===== config.mk =====
export PLATFORM = asap7
export DESIGN_NAME = mem_arbiter
export DESIGN_NICKNAME = d
export VERILOG_FILES = /design/src/rtl/mem_arbiter_pkg.sv /design/src/rtl/mem_arbiter_timeout.sv /design/src/rtl/mem_arbiter.sv
export SDC_FILE = /design/constraint.sdc
export NUM_CORES = 1
export LEC_CHECK = 0
export ABC_CLOCK_PERIOD_IN_PS = 1170
export BUFFER_PORTS_ARGS = -buffer_cell BUFx4_ASAP7_75t_R
export CAP_MARGIN = 10
export CELL_PAD_IN_SITES_DETAIL_PLACEMENT = 2
export CELL_PAD_IN_SITES_GLOBAL_PLACEMENT = 2
export CORE_ASPECT_RATIO = 0.5
export CORE_MARGIN = 0.75
export CORE_UTILIZATION = 30
export CORNER = WC
export DETAILED_ROUTE_END_ITERATION = 8
export PLACE_DENSITY = 0.84
export SYNTH_ARGS = -nofsm -noshare
export SYNTH_HDL_FRONTEND = slang
export SYNTH_HIERARCHICAL = 1
export SYNTH_MINIMUM_KEEP_SIZE = 0
export SYNTH_SLANG_ARGS = --single-unit

===== constraint.sdc =====
# times in ps, capacitances in fF
create_clock -name iClk -period 1170 [get_ports iClk]
set_input_delay 234 -clock iClk [delete_from_list [all_inputs] [get_ports iClk]]
set_output_delay 234 -clock iClk [all_outputs]
set_load 5 [all_outputs]

===== src/rtl/mem_arbiter_pkg.sv =====
// Shared encodings for the two-master memory arbiter: FSM states, one-hot grant codes,
// default timeout and the round-robin pick rule.
package mem_arbiter_pkg;

   localparam logic [1:0] ST_IDLE = 2'd0;
   localparam logic [1:0] ST_BUSY = 2'd1;
   localparam logic [1:0] ST_DONE = 2'd2;

   localparam logic [1:0] GNT_NONE = 2'b00;
   localparam logic [1:0] GNT_REQ0 = 2'b01;
   localparam logic [1:0] GNT_REQ1 = 2'b10;

   localparam int TMO_CYC_DEF = 255;

   // Returns 1 when requester 1 should be granted; a tie goes to whoever was not served last.
   function automatic logic rr_pick(input logic req0, input logic req1, input logic last);
      if (req0 && req1) return ~last;
      return req1 & ~req0;
   endfunction

   function automatic logic [1:0] grant_code(input logic sel);
      return sel ? GNT_REQ1 : GNT_REQ0;
   endfunction

endpackage


===== src/rtl/mem_arbiter_timeout.sv =====
// Per-transaction timeout: down-counter loaded at grant, terminal count flags expiry.
// A TMO_CYC of zero disables expiry entirely.
module mem_arbiter_timeout #(
   parameter int TMO_CYC = 255,
   parameter int TMO_W   = 8
) (
   input  logic clk_sys,
   input  logic rst,
   input  logic load,
   input  logic cnt_en,
   output logic expired
);

   localparam logic [TMO_W-1:0] LOAD_VAL = (TMO_CYC == 0) ? '0 : TMO_W'(TMO_CYC - 1);

   logic [TMO_W-1:0] cnt;

   always_ff @(posedge clk_sys) begin
      if (rst) begin
         cnt <= '0;
      end else if (load) begin
         cnt <= LOAD_VAL;
      end else if (cnt_en && (cnt != '0)) begin
         cnt <= cnt - 1'b1;
      end
   end

   assign expired = (TMO_CYC != 0) && (cnt == '0);

endmodule


===== src/rtl/mem_arbiter.sv =====
// Round-robin arbiter sharing one memory port between two requesters, one transaction in
// flight, registered memory strobes and a timeout that aborts with an error pulse.
//
// state   | meaning
// IDLE    | sample requests, grant one and launch strobes
// BUSY    | strobes held, waiting for iMemRdy or timeout
// DONE    | strobes low, Rdy/Err pulse to winner, then back to IDLE
module mem_arbiter
   import mem_arbiter_pkg::*;
#(
   parameter int ADDR_W  = 32,
   parameter int DATA_W  = 32,
   parameter int TMO_CYC = TMO_CYC_DEF,
   parameter int TMO_W   = 8
) (
   input  logic              iClk,
   input  logic              iRst,
   input  logic [ADDR_W-1:0] iReq0Addr,
   input  logic [DATA_W-1:0] iReq0Data,
   input  logic              iReq0Read,
   input  logic              iReq0Write,
   output logic [DATA_W-1:0] oReq0Data,
   output logic              oReq0Rdy,
   output logic              oReq0Err,
   input  logic [ADDR_W-1:0] iReq1Addr,
   input  logic [DATA_W-1:0] iReq1Data,
   input  logic              iReq1Read,
   input  logic              iReq1Write,
   output logic [DATA_W-1:0] oReq1Data,
   output logic              oReq1Rdy,
   output logic              oReq1Err,
   output logic [ADDR_W-1:0] oMemAddr,
   output logic [DATA_W-1:0] oMemData,
   input  logic [DATA_W-1:0] iMemData,
   input  logic              iMemRdy,
   output logic              oMemRead,
   output logic              oMemWrite,
   output logic [1:0]        oGrant
);

   logic [1:0] state;
   logic       winner;
   logic       last_served;
   logic       req0_any;
   logic       req1_any;
   logic       pick;
   logic       tmo_load;
   logic       tmo_cnt_en;
   logic       expired;

   assign req0_any   = iReq0Read | iReq0Write;
   assign req1_any   = iReq1Read | iReq1Write;
   assign pick       = rr_pick(req0_any, req1_any, last_served);
   assign tmo_load   = (state == ST_IDLE) && (req0_any || req1_any);
   assign tmo_cnt_en = (state == ST_BUSY) && !iMemRdy;

   mem_arbiter_timeout #(
      .TMO_CYC (TMO_CYC),
      .TMO_W   (TMO_W)
   ) u_timeout (
      .clk_sys (iClk),
      .rst     (iRst),
      .load    (tmo_load),
      .cnt_en  (tmo_cnt_en),
      .expired (expired)
   );

   always_ff @(posedge iClk) begin
      if (iRst) begin
         state       <= ST_IDLE;
         winner      <= 1'b0;
         last_served <= 1'b1;
         oMemAddr    <= '0;
         oMemData    <= '0;
         oMemRead    <= 1'b0;
         oMemWrite   <= 1'b0;
         oGrant      <= GNT_NONE;
         oReq0Data   <= '0;
         oReq1Data   <= '0;
         oReq0Rdy    <= 1'b0;
         oReq1Rdy    <= 1'b0;
         oReq0Err    <= 1'b0;
         oReq1Err    <= 1'b0;
      end else begin
         oReq0Rdy <= 1'b0;
         oReq1Rdy <= 1'b0;
         oReq0Err <= 1'b0;
         oReq1Err <= 1'b0;
         case (state)
            ST_IDLE: begin
               if (req0_any || req1_any) begin
                  winner    <= pick;
                  oGrant    <= grant_code(pick);
                  oMemAddr  <= pick ? iReq1Addr : iReq0Addr;
                  oMemData  <= pick ? iReq1Data : iReq0Data;
                  oMemWrite <= pick ? iReq1Write : iReq0Write;
                  oMemRead  <= pick ? (iReq1Read & ~iReq1Write) : (iReq0Read & ~iReq0Write);
                  state     <= ST_BUSY;
               end
            end
            ST_BUSY: begin
               // Ready takes priority over a timeout landing on the same cycle.
               if (iMemRdy || expired) begin
                  oMemRead    <= 1'b0;
                  oMemWrite   <= 1'b0;
                  oGrant      <= GNT_NONE;
                  last_served <= winner;
                  state       <= ST_DONE;
                  if (iMemRdy) begin
                     if (winner) begin
                        oReq1Rdy <= 1'b1;
                        if (oMemRead) oReq1Data <= iMemData;
                     end else begin
                        oReq0Rdy <= 1'b1;
                        if (oMemRead) oReq0Data <= iMemData;
                     end
                  end else begin
                     if (winner) begin
                        oReq1Err  <= 1'b1;
                        oReq1Data <= '0;
                     end else begin
                        oReq0Err  <= 1'b1;
                        oReq0Data <= '0;
                     end
                  end
               end
            end
            ST_DONE: state <= ST_IDLE;
            default: state <= ST_IDLE;
         endcase
      end
   end

endmodule


==> impl_results.md <==
- Status: completed
- YS warnings: 33
- Worst path slowest cell: INVx3
- Maximum number of pins on one net before global-route repair: 86
- Worst setup SP type: primary input
- Critical Path, Cell by Cell: BUFx4 -> OR4x1 -> NAND3x2 -> BUFx6f -> INVx3 -> BUFx2 -> OA21x2 -> OA21x2
- Final GP Congestion: ~0.57
- Global-route wire length before repair: around 4.8 mm
- Worst path max stage delay: around 120 ps
- Crit Path Class: primary input to flip-flop
- Largest cells by area after synthesis: DFFHQNx1, OA21x2, AO21x1
- Sequential fraction of the synthesis area: 39.2%
- Max Cap Viol: 0
- Ports: around 300
- Initial drt markers: between 100 and 150
- Most frequent CP cell: OA21x2
- Buffers on Ports: approximately 300
- TNS Setup: 0 ps
- Die area: 430 um^2
- Core Rows: 49
- Reg clk slew, reported paths: between 15 and 20 ps
- DR vias/cell: ~6.9
- Syn avg cell area: between 0.1 and 0.15 um^2
- Max Clk Rate: ~1500 MHz
- Clock Sinks: approximately 150
- Period utilization: between 50% and 60%
- Final HPWL DP: roughly 2.3 mm
- P&R area growth vs syn: 32.2%
- Final Skew: 9.23 ps
- Root buffer cell: BUFx8
- Detail Route Antenna Nets: 0
- Die Span Y: roughly 15 um
- Net Count, Synth: around 1100
- Final wirelength: ~3.1 mm
- Post-CTS sizing: 0
- Share of cells above drive strength 1: 54.5%
- CP max FO: 70
- Placeable core area: between 300 and 400 um^2
- Worst path bufs/invs: 4
- Most frequent cells in the layout: BUFx4, INVx1, DFFHQNx1
- Routed wire length per instance: 2.42 um
- CTS Buf Count: 17
- DRC: 0
- H-Tree Depth: 4
- Final Slew Violations: 0
- P_leak: 2200 nW
- Synth top area share: slightly below 40%
- Post-route insts no fill: 1290
- Critical Path End Type: flip-flop
- Postcts setup bufs: 0
- Die X: 28.6 um
- Most common cell after layout, fill and taps aside: BUFx4
- Grt total ovfl: 0
- Relative slew margins: about 8.2%
- Slew @ Worst Pin: around 300 ps
- Cell variety after synth: 34
- Vias in the first global route: roughly 9300
- Clock Path Buffers: 2
- Final Hold Violating Endpoints: 0
- Hold-fix buffers, CTS: 0
- VDD IR max: 1150 uV
- Crit path DAT: 777 ps
- Nets@finish: ~1300
- Mapped Cells: between 900 and 1000
- Flops & latches, synth: 148
- First-pass DRT Iterations: 2
- Critical path required time: around 1300 ps
- Worst skew pair latency: roughly 110 ps
- Initial Util: a little under a third
- Area leader, netlist: DFFHQNx1
- Final Critical Period: slightly below 700 ps
- CTS tree: built
- Antenna Diode Count: 0
- Pwr Density: 2730 nW/um^2
- All-Layer GR Usage: about 8.7%
- Final setup viols: 0
- Netlist Area Pre-Place: between 100 and 150 um^2
- RSZ-0062 raised after global routing: false
- Hold Path Class: flip-flop to flip-flop
- DP Cell Count: 1256
- Detailed-route via count: roughly 9000
- Top Family by Delay on Critical Path: buffers and inverters
-- synthesized netlist by cell type (all sizes together) --
cell    instances
NAND3           2
OR4             4
NAND2          70
OA21          137
DFFHQN        148
AOI21           2
AOI211          1
OA211          67
AO21          134
AND3           70
OR5             2
INV           151
AND2           10
OR3             3
OAI21           1
AND4            5
XOR2            2
OR2             3
AND5            2
NOR2            6
AO32            2
BUF            82
-- worst reg2reg max path, delay by kind of cell (launching register included) --
family          cells  stage delay (ps)
compound gates      2               86
simple gates        1               28
flops               1              129
buf+inv             3              324
-- through the flow --
step	setup slack (ps)	hold slack (ps)	area, um^2	power, W	util (%)
2_1_floorplan	573	95.7	110	0.000214	-
3_3_place_gp	394	98.9	137	0.000245	38.3
3_5_place_dp	386	99.0	137	0.000246	38.3
4_1_cts	490	100	145	0.000399	40.5
5_1_grt	464	103	145	0.000408	40.6
6_report	486	99.5	145	0.000397	40.6
-- kinds of logic (layout without fill, tap and decap cells) --
group	after synthesis	after routing	synth area share (%)
DFF	148	148	39.2
AOI/OAI and AO/OA	344	344	31.2
xor gates and xnor gates	2	2	0.318
buffers and inverters	233	496	13.4
and+or+nand+nor	177	177	15.8
-- registers in the layout (all words and copies together), names as in the netlist --
| signal | cells |
|---|---|
| oMemAddr | 32 |
| state | 2 |
| oMemData | 32 |
| u_timeout/cnt | 8 |
| oReq1Err | 1 |
| oReq1Data | 32 |
| oReq0Rdy | 1 |
| oReq0Data | 32 |
| oReq1Rdy | 1 |
| last_served | 1 |
| oGrant | 2 |
| oMemRead | 1 |
| oReq0Err | 1 |
| oMemWrite | 1 |
| winner | 1 |
-- per-layer routing --
metal / vias to the layer above / global-route usage [%] / wire length (um)
M2: 4756 / 16.6 / 1120
M4: 266 / 3.05 / 181
M3: 424 / 18.8 / 1590
M6: 0 / 0 / 0
M5: 0 / 4.02 / 232
M1: 3506 / - / -
M7: - / 0 / 0
-- report_power, final --
part	total [W]	internal (W)	switching, W
Sequential	0.000139	0.000134	0.00000533
Combinational	0.000104	0.0000522	0.0000497
Clock	0.000154	0.0000974	0.0000564
Total	0.000397	0.000283	0.000111
-- path summary, 6_finish.rpt --
kind,startpoint,endpoint,slack (ps),cells after the start
min,oReq0Data[2],oReq0Data[2],99,2
max,iReq0Write,oMemAddr[22],486,8
min reg2reg,oReq0Data[2],oReq0Data[2],99,2
max reg2reg,state[1],oMemAddr[22],578,6
-- layout make-up --
class                      instances  area, um^2
inverter                         151        6.68
multi-input combinational        523        52.1
fill                            2208         213
sequential                       148        43.2
clock buffer                      21        6.46
clock inverter                    11        1.44
tap                              123        3.59
timing repair buffer             313        32.0
(Power assumes the default switching activity.)
